--- config.mk ---
export PLATFORM = asap7
export DESIGN_NAME = uart_tx_frame_gen
export DESIGN_NICKNAME = d
export VERILOG_FILES = /design/src/rtl/uart_tx_frame_gen.sv
export SDC_FILE = /design/constraint.sdc
export NUM_CORES = 1
export LEC_CHECK = 0
export ABC_AREA = 1
export BUFFER_PORTS_ARGS = -buffer_cell BUFx2_ASAP7_75t_R
export CORE_MARGIN = 1.5
export CORE_UTILIZATION = 30
export CORNER = TC
export DETAILED_ROUTE_END_ITERATION = 10
export PLACE_DENSITY = 0.55
export SLEW_MARGIN = 20
export SYNTH_ARGS = -nofsm -noshare
export SYNTH_HDL_FRONTEND = slang
export SYNTH_SLANG_ARGS = --single-unit
--- constraint.sdc ---
# times in ps, capacitances in fF
create_clock -name BaudOut -period 265 [get_ports BaudOut]
set_input_delay 13.25 -clock BaudOut [delete_from_list [all_inputs] [get_ports BaudOut]]
set_output_delay 13.25 -clock BaudOut [all_outputs]
set_load 2 [all_outputs]
--- src/rtl/uart_tx_frame_gen.sv ---
// UART transmit serialiser: builds start / 5..DATA_W data bits LSB first / optional parity / 1-2 stop
// bits from shadow copies of the request, one bit per BaudOut cycle, with back-to-back frame support.
module uart_tx_frame_gen #(
    parameter int DATA_W = 8,
    parameter int LEN_W  = 4
) (
    input  logic              BaudOut,
    input  logic              rst,
    input  logic              send,
    input  logic [DATA_W-1:0] data_in,
    input  logic [LEN_W-1:0]  data_len,
    input  logic [1:0]        parity_type,
    input  logic              stop_bits,
    output logic              data_out,
    output logic              p_parity_out,
    output logic              tx_active,
    output logic              tx_done
);

    typedef enum logic [2:0] {
        IDLE,
        START,
        DATA,
        PARITY,
        STOP
    } state_t;

    state_t            r_state;
    logic [DATA_W-1:0] r_shift;
    logic [LEN_W-1:0]  r_len;
    logic [LEN_W-1:0]  r_cnt;
    logic              r_has_par;
    logic              r_par_bit;
    logic              r_stop2;

    logic [LEN_W-1:0]  w_len_eff;
    logic [DATA_W-1:0] w_mask;
    logic [DATA_W-1:0] w_data_m;
    logic              w_data_par;
    logic              w_eof;
    logic              w_capture;

    always_comb begin
        w_len_eff = data_len;
        if (data_len < LEN_W'(5)) begin
            w_len_eff = LEN_W'(5);
        end else if (data_len > LEN_W'(DATA_W)) begin
            w_len_eff = LEN_W'(DATA_W);
        end
    end

    // Bits above the effective length never reach the line and are excluded from parity.
    generate
        for (genvar gi = 0; gi < DATA_W; gi++) begin : g_mask
            assign w_mask[gi] = (LEN_W'(gi) < w_len_eff);
        end
    endgenerate

    assign w_data_m   = data_in & w_mask;
    assign w_data_par = ^w_data_m;
    assign w_eof      = (r_state == STOP) && (!r_stop2 || (r_cnt == LEN_W'(1)));
    assign w_capture  = send && ((r_state == IDLE) || w_eof);

    always_ff @(posedge BaudOut or negedge rst) begin
        if (!rst) begin
            r_state      <= IDLE;
            r_shift      <= '0;
            r_len        <= '0;
            r_cnt        <= '0;
            r_has_par    <= 1'b0;
            r_par_bit    <= 1'b0;
            r_stop2      <= 1'b0;
            data_out     <= 1'b1;
            p_parity_out <= 1'b0;
            tx_active    <= 1'b0;
            tx_done      <= 1'b0;
        end else begin
            tx_done <= w_eof;
            if (w_capture) begin
                // Capture from IDLE or straight out of the last stop bit (no idle gap).
                r_shift      <= w_data_m;
                r_len        <= w_len_eff;
                r_has_par    <= ^parity_type;
                r_par_bit    <= parity_type[0] ? ~w_data_par : w_data_par;
                r_stop2      <= stop_bits;
                p_parity_out <= (^parity_type) ? 1'b0 : ~w_data_par;
                r_cnt        <= '0;
                r_state      <= START;
                data_out     <= 1'b0;
                tx_active    <= 1'b1;
            end else begin
                case (r_state)
                    IDLE: begin
                        data_out  <= 1'b1;
                        tx_active <= 1'b0;
                    end
                    START: begin
                        data_out <= r_shift[0];
                        r_shift  <= r_shift >> 1;
                        r_cnt    <= '0;
                        r_state  <= DATA;
                    end
                    DATA: begin
                        if (r_cnt == r_len - LEN_W'(1)) begin
                            if (r_has_par) begin
                                data_out <= r_par_bit;
                                r_state  <= PARITY;
                            end else begin
                                data_out <= 1'b1;
                                r_cnt    <= '0;
                                r_state  <= STOP;
                            end
                        end else begin
                            data_out <= r_shift[0];
                            r_shift  <= r_shift >> 1;
                            r_cnt    <= r_cnt + LEN_W'(1);
                        end
                    end
                    PARITY: begin
                        data_out <= 1'b1;
                        r_cnt    <= '0;
                        r_state  <= STOP;
                    end
                    STOP: begin
                        if (w_eof) begin
                            data_out  <= 1'b1;
                            tx_active <= 1'b0;
                            r_state   <= IDLE;
                        end else begin
                            r_cnt <= r_cnt + LEN_W'(1);
                        end
                    end
                    default: begin
                        data_out  <= 1'b1;
                        tx_active <= 1'b0;
                        r_state   <= IDLE;
                    end
                endcase
            end
        end
    end

endmodule
==> flow_metrics.py, run 1 <==
metrics = {
    "critical_path": {
        "required_ps": 299,
        "critPathLaunchType": "flop",
        "worst_setup_path_end_kind": "flop",
        "worstSetupPathType": "flop to flop",
        "arrival_ps": 325,
        "crit_fanout": 6,
    },
    "routing": {
        "drtIter0Drc": 33,
        "drt_first_pass_iters": 3,
        "route.m3.wl_um": 260,
        "routed_wl_um": 518,
        "num_vias": 1987,
        "route.m4.wl_um": 29,
        "antenna_left": 0,
        "routedWlPerCell_um": 1.35,
        "vias_per_cell": 5.17,
        "m2_length_um": 217,
        "drc": 0,
    },
    "placed_design": {
        "postPlaceCellArea_um2": 34.4,
        "gp_congestion": 0.529,
        "io_buffer_count": 21,
        "dp_hpwl_um": 402,
        "placedCellCount": 346,
    },
    "floorplanning": {
        "io_pins": 22,
        "std_cell_rows": 34,
        "design.core.area_um2": 86.8,
        "die_w_um": 12.5,
        "die_y_um": 12.5,
        "fp.dieArea_um2": 156,
        "initial_utilization": 0.312,
    },
    "synth": {
        "ys_seq_area_frac": 0.364,
        "synth_top_area_cell": "DFFASRHQNx1",
        "synth_area_leaders": "DFFASRHQNx1 (36%), OAI21x1 (8.6%), XOR2x2 (7.7%)",
        "syn_inst": 203,
        "yosysTopAreaCellShare": 0.364,
        "synth_cell_types": 26,
        "synth_area_um2": 27.0,
        "synth_seq_cells": 26,
        "avgSynthCellArea_um2": 0.133,
        "yosys_warnings": 1,
    },
    "global_routing": {
        "grt_pass1_wl_um": 841,
        "use_m4": 0.0149,
        "grt_use_total": 0.0418,
        "grt_pass1_vias": 1929,
        "grt_max_degree": 26,
        "grt.m3_usage": 0.0853,
        "busiest_layer": "M2",
        "grt-ovfl-total": 0,
        "use_m2": 0.0932,
    },
    "clock_tree": {
        "cts_tree": "built",
        "clk_pin_slew_ps": 48,
        "root_buffer": "BUFx2",
        "h-tree-depth": 1,
        "cts_num_sinks": 26,
        "cts_buffers": 3,
        "clk_path_buf_depth": 2,
        "clk_latency_ps": 54,
    },
    "status": {
        "violations": "negative setup slack",
        "status": "finished with violations",
    },
    "sta": {
        "period_needed_ps": 291,
        "slew_headroom": 0.659,
        "fin_crit_sh": 1.10,
        "drv_slew": 0,
        "finClkSkew_ps": 7.34,
        "tns_ps": -384,
        "max_freq_ghz": 3.44,
        "fin_ws_ps": -25.6,
        "rsz0062_at_grt": "true",
        "worst_pin_slew_ps": 109,
        "hold_violations": 0,
        "whs_ps": 0.637,
        "setup_viol": 24,
    },
    "power": {
        "power.net_switching_w": 0.000421,
        "total_power_w": 0.000988,
        "power_frac_comb": 0.717,
        "peakVddDrop_uv": 6650,
        "clockPowerShare": 0.062,
        "p_leak_nw": 29.2,
        "p_sw_frac": 0.426,
        "p_int_w": 0.000567,
        "pwr-share-seq": 0.222,
        "powerDensity_nw_per_um2": 25700,
    },
    "final_layout": {
        "fill_cells": 481,
        "fin_area_um2": 38.4,
        "antenna_cells": 0,
        "fin_cells": 384,
        "area_growth_pct": 42.0,
        "final_nets": 335,
        "drive_above_1_share": 0.434,
    },
    "job": {
        "cap_violations": 0,
    },
    "hold_path": {
        "hold_path.class": "primary input to asynchronous set/reset pin",
    },
}
-- logic make-up (layout without fill, tap and decap cells) --
group | Yosys count | count (layout) | share of synthesized area
other cells | 1 | 26 | 0.00162
xor+xnor | 14 | 14 | 0.0830
flops | 26 | 26 | 0.364
buf+inv | 38 | 126 | 0.0760
simple gates | 70 | 70 | 0.258
compound gates | 54 | 54 | 0.217
-- worst max-delay path: stages (launching register included) --
cell and delay (ps):
DFFASRHQNx1 81, INVx2 16, NOR2x1 12, AO21x1 29, AO21x2 32, NAND2x2 22, BUFx6f 28, NOR2x1 11
AO21x1 25, OAI21x1 13
-- metrics by stage --
stage / setup slack [ps] / utilization
floorplan: -31.3 / -
global placement: -17.6 / 0.397
detailed placement: -19.7 / 0.397
CTS: -23.9 / 0.432
global route: -34.9 / 0.443
finish: -25.6 / 0.443
-- area by class of cell --
class,count,area (um^2),share of cell area
sequential,26,9.86,0.257
tie,26,1.14,0.0296
tap,68,1.98,0.0516
timing repair buffer,90,7.81,0.203
clock buffer,4,0.394,0.0103
multi-input combinational,138,15.7,0.409
inverter,32,1.53,0.0399
-- sequential cells by signal, indices dropped and copies added (netlist names) --
register      cells
r_par_bit         1
r_stop2           1
data_out          1
tx_done           1
r_shift           8
r_has_par         1
p_parity_out      1
r_cnt             4
r_state           3
tx_active         1
r_len             4
-- metal layers --
metal / up-vias / share of wire
M2: 1083 / 0.42
M5: 0 / 0.019
M1: 842 / -
M3: 52 / 0.50
M6: 0 / 0
M7: - / 0
M4: 10 / 0.056
-- cells in the final DEF, fill, tap and decap left out, drive strengths merged --
master / synthesis / routed
OAI21: 20 / 20
OAI22: 3 / 3
XOR2: 13 / 13
TIEHI: 1 / 26
OR2: 1 / 1
AND3: 6 / 6
XNOR2: 1 / 1
AO21: 17 / 17
DFFASRHQN: 26 / 26
BUF: 6 / 94
AOI21: 10 / 10
INV: 32 / 32
NOR2: 21 / 21
OA21: 3 / 3
NAND2: 22 / 22
AND2: 10 / 10
NAND3: 10 / 10
AO22: 1 / 1
-- cells in the mapped netlist, drive strengths merged --
library cell  count
INV              32
DFFASRHQN        26
NAND2            22
NOR2             21
OAI21            20
AO21             17
XOR2             13
AND2             10
AOI21            10
NAND3            10
AND3              6
BUF               6
OA21              3
OAI22             3
AO22              1
OR2               1
TIEHI             1
XNOR2             1
-- final timing paths --
| path | start | slack, ps | depth (start not counted) | to |
|---|---|---|---|---|
| max | r_cnt[1]$_DFFE_PN0P_ | -26 | 9 | r_shift[5]$_DFFE_PN0P_ |
| max in group asynchronous | rst | 200 | 5 | r_shift[5]$_DFFE_PN0P_ |
| max reg2reg | r_cnt[1]$_DFFE_PN0P_ | -26 | 9 | r_shift[5]$_DFFE_PN0P_ |
| min | rst | 0.6 | 5 | data_out$_DFFE_PN1P_ |
| min reg2reg | r_shift[7]$_DFFE_PN0P_ | 53 | 1 | r_shift[7]$_DFFE_PN0P_ |
| min in group BaudOut | parity_type[0] | 2 | 5 | r_par_bit$_DFFE_PN0P_ |
-- repair_timing --
action | 4_1_cts | 5_1_grt
hold buffers | 21 | 0
endpoints found under the setup margin | 23 | 24
setup buffers | 10 | 5
pin swaps | 15 | 2
hold endpoints to repair | 38 | 0
resized for setup | 5 | 13
-- power groups by stage --
stage	sequential, W	clock, W	combinational, W
6_report	0.000219	0.0000609	0.000708
5_1_grt	0.000223	0.0000643	0.000741
4_1_cts	0.000219	0.0000620	0.000678
3_5_place_dp	0.000223	0	0.000621
3_3_place_gp	0.000223	0	0.000620
2_1_floorplan	0.000221	0	0.000464
(Power assumes the default switching activity.)
==> run 2: changes to the inputs <==
--- a/config.mk
+++ b/config.mk
@@ -7,9 +7,11 @@
 export LEC_CHECK = 0
 export ABC_AREA = 1
 export BUFFER_PORTS_ARGS = -buffer_cell BUFx2_ASAP7_75t_R
+export CORE_ASPECT_RATIO = 0.7
 export CORE_MARGIN = 1.5
 export CORE_UTILIZATION = 30
 export CORNER = TC
+export CTS_BUF_LIST = BUFx16f_ASAP7_75t_R
 export DETAILED_ROUTE_END_ITERATION = 10
 export PLACE_DENSITY = 0.55
 export SLEW_MARGIN = 20
==> run 2 against run 1 <==
Net effect: the flow still finishes with violations (negative setup slack); sequential share of layout area increased by 1.4 points; non-clock buffer count down 26; sequential cell count unchanged; setup slack improved by 8.5 ps; hold slack improved by 6.3 ps; clock skew shrank 5.6 ps; first-iteration DRC count down 39%; wire length down 2.3%; utilization decreased by 1.5 points; die area grew 0.59%.
==> flow_metrics.py, run 2 (synthesized netlist as in run 1, its figures left out) <==
metrics = {
    "floorplanning": {
        "design.core.area_um2": 85.3,
        "fp.dieArea_um2": 157,
        "initial_utilization": 0.317,
        "die_y_um": 10.9,
        "std_cell_rows": 28,
        "die_w_um": 14.3,
        "io_pins": 22,
    },
    "placed_design": {
        "placedCellCount": 328,
        "gp_congestion": 0.498,
        "io_buffer_count": 21,
        "dp_hpwl_um": 395,
    },
    "hold_path": {
        "hold_path.class": "primary input to flop",
    },
    "power": {
        "peakVddDrop_uv": 8470,
        "total_power_w": 0.00104,
        "p_leak_nw": 27.7,
        "powerDensity_nw_per_um2": 28500,
    },
    "sta": {
        "worst_pin_slew_ps": 123,
        "period_needed_ps": 282,
        "rsz0062_at_grt": "true",
        "fin_crit_sh": 1.06,
        "slew_headroom": 0.617,
        "hold_violations": 0,
        "fin_ws_ps": -17.1,
        "tns_ps": -244,
        "setup_viol": 21,
        "finClkSkew_ps": 1.76,
        "drv_slew": 0,
        "max_freq_ghz": 3.54,
    },
    "clock_tree": {
        "clk_path_buf_depth": 2,
        "cts_tree": "built",
        "cts_buffers": 3,
        "h-tree-depth": 1,
        "clk_pin_slew_ps": 11,
        "root_buffer": "BUFx16f",
        "cts_num_sinks": 26,
        "clk_latency_ps": 37,
    },
    "critical_path": {
        "worstSetupPathType": "flop to flop",
        "crit_fanout": 6,
        "required_ps": 284,
        "worst_setup_path_end_kind": "flop",
        "critPathLaunchType": "flop",
        "arrival_ps": 301,
    },
    "routing": {
        "num_vias": 1931,
        "routed_wl_um": 506,
        "antenna_left": 0,
        "vias_per_cell": 5.60,
        "drc": 0,
        "routedWlPerCell_um": 1.47,
        "drt_first_pass_iters": 2,
        "drtIter0Drc": 20,
    },
    "final_layout": {
        "fill_cells": 451,
        "reg_top3": "r_shift: 8 flops, r_cnt: 4 flops, r_len: 4 flops",
        "antenna_cells": 0,
        "final_common_cell": "BUFx3",
        "final_nets": 309,
        "drive_above_1_share": 0.377,
        "fin_cells": 345,
        "largest_register_ffs": 8,
        "top_register": "r_shift",
        "area_growth_pct": 34.8,
        "layout_common_cells": "BUFx3 (31), INVx1 (28), DFFASRHQNx1 (26), TIEHIx1 (26), BUFx2 (23)",
    },
    "global_routing": {
        "grt_max_degree": 27,
        "grt_pass1_vias": 1838,
        "grt-ovfl-total": 0,
        "grt_pass1_wl_um": 854,
        "grt_use_total": 0.0407,
    },
    "status": {
        "status": "finished with violations",
        "violations": "negative setup slack",
    },
    "job": {
        "cap_violations": 0,
    },
}
run 2: cell types whose count changed in the layout (fill, tap and decap cells not counted), moves of 3 or more:
cell     change
BUFx3        -7
NAND2x2      +3
NOR2x1       +3
BUFx16f      +3
NAND2x1      -3
NOR2x2       -3
BUFx2       -22
run 2: report_power, final:
group | switching [W] | internal [W] | leakage, nW
sequential | 0.0000364 | 0.000187 | 4.32
clock | 0.0000421 | 0.0000787 | 1.53
combinational | 0.000345 | 0.000349 | 21.9
total | 0.000423 | 0.000615 | 27.7
run 2: stage by stage:
stage               hold slack [ps]  area, um^2  worst slack (ps)  utilization
floorplan                     -13.4        28.2             -31.3            -
global placement               38.1        33.5             -20.0        0.393
detailed placement             38.5        33.5             -23.0        0.393
CTS                            6.23        35.8             -14.9        0.420
global route                   7.39        36.5             -29.4        0.427
finish                         6.96        36.5             -17.1        0.427
run 2: final timing paths:
| check | slack [ps] | startpoint | depth (start not counted) | end |
|---|---|---|---|---|
| worst min register to register | 57 | r_shift[7]$_DFFE_PN0P_ | 1 | r_shift[7]$_DFFE_PN0P_ |
| worst max-delay path | -17 | r_cnt[1]$_DFFE_PN0P_ | 9 | r_shift[4]$_DFFE_PN0P_ |
| min in group asynchronous | 12 | rst | 2 | r_stop2$_DFFE_PN0P_ |
| worst max register to register | -17 | r_cnt[1]$_DFFE_PN0P_ | 9 | r_shift[4]$_DFFE_PN0P_ |
| worst min-delay path | 7 | data_in[7] | 3 | r_shift[7]$_DFFE_PN0P_ |
| max in group asynchronous | 196 | rst | 2 | data_out$_DFFE_PN1P_ |
run 2: routing by layer:
| layer | global-route usage | vias to the layer above | wire (um) |
|---|---|---|---|
| M6 | 0 | 0 | 0 |
| M5 | 0.00703 | 0 | 12 |
| M7 | 0 | - | 0 |
| M1 | - | 790 | - |
| M4 | 0.0164 | 11 | 27 |
| M3 | 0.0724 | 49 | 219 |
| M2 | 0.103 | 1081 | 245 |
run 2: repair_timing:
| item | 4_1_cts | 5_1_grt |
|---|---|---|
| pin swaps | 8 | 13 |
| setup buffers | 7 | 4 |
| setup endpoints to repair | 22 | 24 |
| hold buffers | 2 | 0 |
| resized for setup | 11 | 7 |
| cloned | 1 | 0 |
| hold endpoints to repair | 26 | 0 |
run 2: cell type report:
type	count	area, um^2	share of cell area
Tie cell	26	1.14	0.0312
Timing Repair Buffer	64	5.85	0.160
Inverter	32	1.52	0.0416
Multi-Input combinational cell	138	15.5	0.425
Sequential cell	26	9.86	0.270
Clock buffer	3	0.962	0.0264
Tap cell	56	1.63	0.0448
run 2: worst max-delay path: stages (launching register included):
cell and delay [ps]:
DFFASRHQNx1 73, XOR2x2 46, AND2x4 21, NOR2x2 8, NOR2x1 15, NAND2x1 17, AOI21x1 29, BUFx6f 30
NAND3x1 13, OAI21x1 9
==> run 3: changes to the inputs <==
--- a/config.mk
+++ b/config.mk
@@ -13,7 +13,8 @@
 export CORNER = TC
 export CTS_BUF_LIST = BUFx16f_ASAP7_75t_R
 export DETAILED_ROUTE_END_ITERATION = 10
-export PLACE_DENSITY = 0.55
+export PLACE_DENSITY = 0.49
+export REMOVE_ABC_BUFFERS = 1
 export SLEW_MARGIN = 20
 export SYNTH_ARGS = -nofsm -noshare
 export SYNTH_HDL_FRONTEND = slang
==> run 3 against run 2 <==
Net effect: the flow still finishes with violations (negative setup slack); first-iteration DRC count increased by 110%; via count increased by 0.21%; largest power group unchanged; combinational power increased by 4.6%; hold slack about the same; sequential share of layout area decreased by 1.1 points; critical path depth unchanged; register-to-register slack about the same.
==> flow_metrics.py, run 3 (synthesized netlist as in run 1, its figures left out) <==
metrics = {
    "status": {
        "status": "finished with violations",
        "violations": "negative setup slack",
    },
    "job": {
        "cap_violations": 0,
    },
    "sta": {
        "fin_ws_ps": -16.5,
        "finClkSkew_ps": 1.91,
        "tns_ps": -189,
        "slew_headroom": 0.749,
        "worst_pin_slew_ps": 80.3,
        "whs_ps": 7.00,
        "hold_violations": 0,
        "max_freq_ghz": 3.55,
        "period_needed_ps": 281,
        "setup_viol": 19,
        "fin_crit_sh": 1.06,
        "rsz0062_at_grt": "true",
        "drv_slew": 0,
    },
    "floorplanning": {
        "fp.dieArea_um2": 157,
        "design.core.area_um2": 85.3,
        "std_cell_rows": 28,
        "initial_utilization": 0.317,
        "io_pins": 22,
        "die_w_um": 14.3,
        "die_y_um": 10.9,
    },
    "routing": {
        "drtIter0Drc": 42,
        "drt_first_pass_iters": 3,
        "routed_wl_um": 527,
        "drc": 0,
        "route.m3.wl_um": 221,
        "num_vias": 1935,
        "antenna_left": 0,
        "route.m4.wl_um": 36,
        "routedWlPerCell_um": 1.49,
        "vias_per_cell": 5.47,
        "m2_length_um": 258,
    },
    "clock_tree": {
        "clk_path_buf_depth": 2,
        "cts_tree": "built",
        "clk_latency_ps": 38,
        "clk_pin_slew_ps": 13,
        "root_buffer": "BUFx16f",
        "cts_buffers": 3,
        "cts_num_sinks": 26,
        "h-tree-depth": 1,
    },
    "placed_design": {
        "dp_hpwl_um": 427,
        "gp_congestion": 0.509,
        "placedCellCount": 332,
        "io_buffer_count": 21,
    },
    "critical_path": {
        "reg2reg_depth": 9,
        "critPathBufInv": 2,
        "critPathMaxStageDelay_ps": 71,
        "cp_slowest_cell": "DFFASRHQNx1",
        "cp-endpoint": "r_cnt[0]$_DFFE_PN0P_",
        "cpMostUsedCell": "NOR2x1",
        "worst_setup_path_end_kind": "flop",
        "timing.rr.end": "r_cnt[0]$_DFFE_PN0P_",
        "path_delay_family": "compound AO/OA/AOI/OAI gates",
        "cp_cell_sequence": "INVx2 -> NOR2x1 -> AO21x1 -> AO21x2 -> NAND2x2 -> INVx4 -> OAI21x1 -> NOR2x1 -> NOR2x1",
        "r2r_setup_slack_ps": -16,
        "cp-startpoint": "r_cnt[1]$_DFFE_PN0P_",
        "required_ps": 286,
        "arrival_ps": 302,
        "r2r-start": "r_cnt[1]$_DFFE_PN0P_",
        "cp.depth": 9,
        "critPathLaunchType": "flop",
        "crit_fanout": 6,
        "worstSetupPathType": "flop to flop",
    },
    "global_routing": {
        "grt_use_total": 0.0424,
        "grt_pass1_vias": 1797,
        "grt_max_degree": 17,
        "grt_pass1_wl_um": 865,
        "grt-ovfl-total": 0,
    },
    "final_layout": {
        "top_register": "r_shift",
        "multi_input_area_um2": 16.2,
        "antenna_cells": 0,
        "final-seq-area_um2": 9.86,
        "layout_common_cells": "BUFx3 (35), INVx1 (27), DFFASRHQNx1 (26), TIEHIx1 (26), BUFx2 (25)",
        "fin_cells": 354,
        "final_util": 0.446,
        "area_growth_pct": 40.8,
        "fill_cells": 455,
        "final_nets": 317,
        "reg_top3": "r_shift: 8 flops, r_cnt: 4 flops, r_len: 4 flops",
        "largest_register_ffs": 8,
        "final_common_cell": "BUFx3",
        "drive_above_1_share": 0.419,
    },
    "power": {
        "clockPowerShare": 0.117,
        "pwr-share-seq": 0.207,
        "p_int_w": 0.000623,
        "power_frac_comb": 0.676,
        "p_sw_frac": 0.420,
        "p_leak_nw": 29.8,
        "power.net_switching_w": 0.000451,
        "powerDensity_nw_per_um2": 28200,
        "peakVddDrop_uv": 9370,
    },
    "hold_path": {
        "hold_path.class": "primary input to flop",
    },
}
[run 3: stage by stage]
stage               setup WS, ps  total power, W  instance area (um^2)
finish                     -16.5         0.00107                  38.1
global route               -26.8         0.00112                  38.1
CTS                        -18.9         0.00105                  37.3
detailed placement         -29.4        0.000834                  33.9
global placement           -25.9        0.000836                  33.9
floorplan                   -105        0.000660                  27.6
[run 3: power groups by stage]
stage	clock [W]	combinational [W]	sequential (W)
6_report	0.000126	0.000726	0.000222
5_1_grt	0.000132	0.000759	0.000225
4_1_cts	0.000128	0.000702	0.000222
3_5_place_dp	0	0.000611	0.000224
3_3_place_gp	0	0.000612	0.000224
2_1_floorplan	0	0.000434	0.000226
[run 3: cell type report]
class / count / area share
Sequential cell: 26 / 0.259
Clock buffer: 3 / 0.0253
Multi-Input combinational cell: 138 / 0.425
Tie cell: 26 / 0.0299
Timing Repair Buffer: 72 / 0.176
Clock inverter: 1 / 0.00191
Inverter: 32 / 0.0402
Tap cell: 56 / 0.0429
[run 3: how the worst min path moves through the flow]
stage | to | depth (start not counted) | startpoint
after detailed placement | r_len[3]$_DFFE_PN0P_ | 1 | rst
after global routing | r_shift[7]$_DFFE_PN0P_ | 3 | data_in[7]
after CTS | r_shift[7]$_DFFE_PN0P_ | 3 | data_in[7]
after floorplan | data_out$_DFFE_PN1P_ | 0 | rst
final | r_shift[7]$_DFFE_PN0P_ | 3 | data_in[7]
after global placement | r_len[3]$_DFFE_PN0P_ | 1 | rst
[run 3: what timing repair did]
| item | 4_1_cts | 5_1_grt |
|---|---|---|
| setup buffers | 10 | 5 |
| endpoints found under the hold margin | 16 | 0 |
| pin swaps | 17 | 12 |
| hold buffers | 4 | 0 |
| gates resized for setup | 17 | 9 |
| endpoints found under the setup margin | 22 | 25 |
[run 3: tightest hold or removal path: cells and delay by family]
family	cells	cell delay (ps)
buffers and inverters	1	17
AND/OR/NAND/NOR	1	16
AO/OA/AOI/OAI	1	11
[run 3: routing by layer]
metal,global-route usage,vias up,part of all wire
M7,0,-,0
M6,0,0,0
M5,0.00990,0,0.021
M4,0.0154,8,0.068
M3,0.0701,60,0.42
M2,0.112,1065,0.49
M1,-,802,-
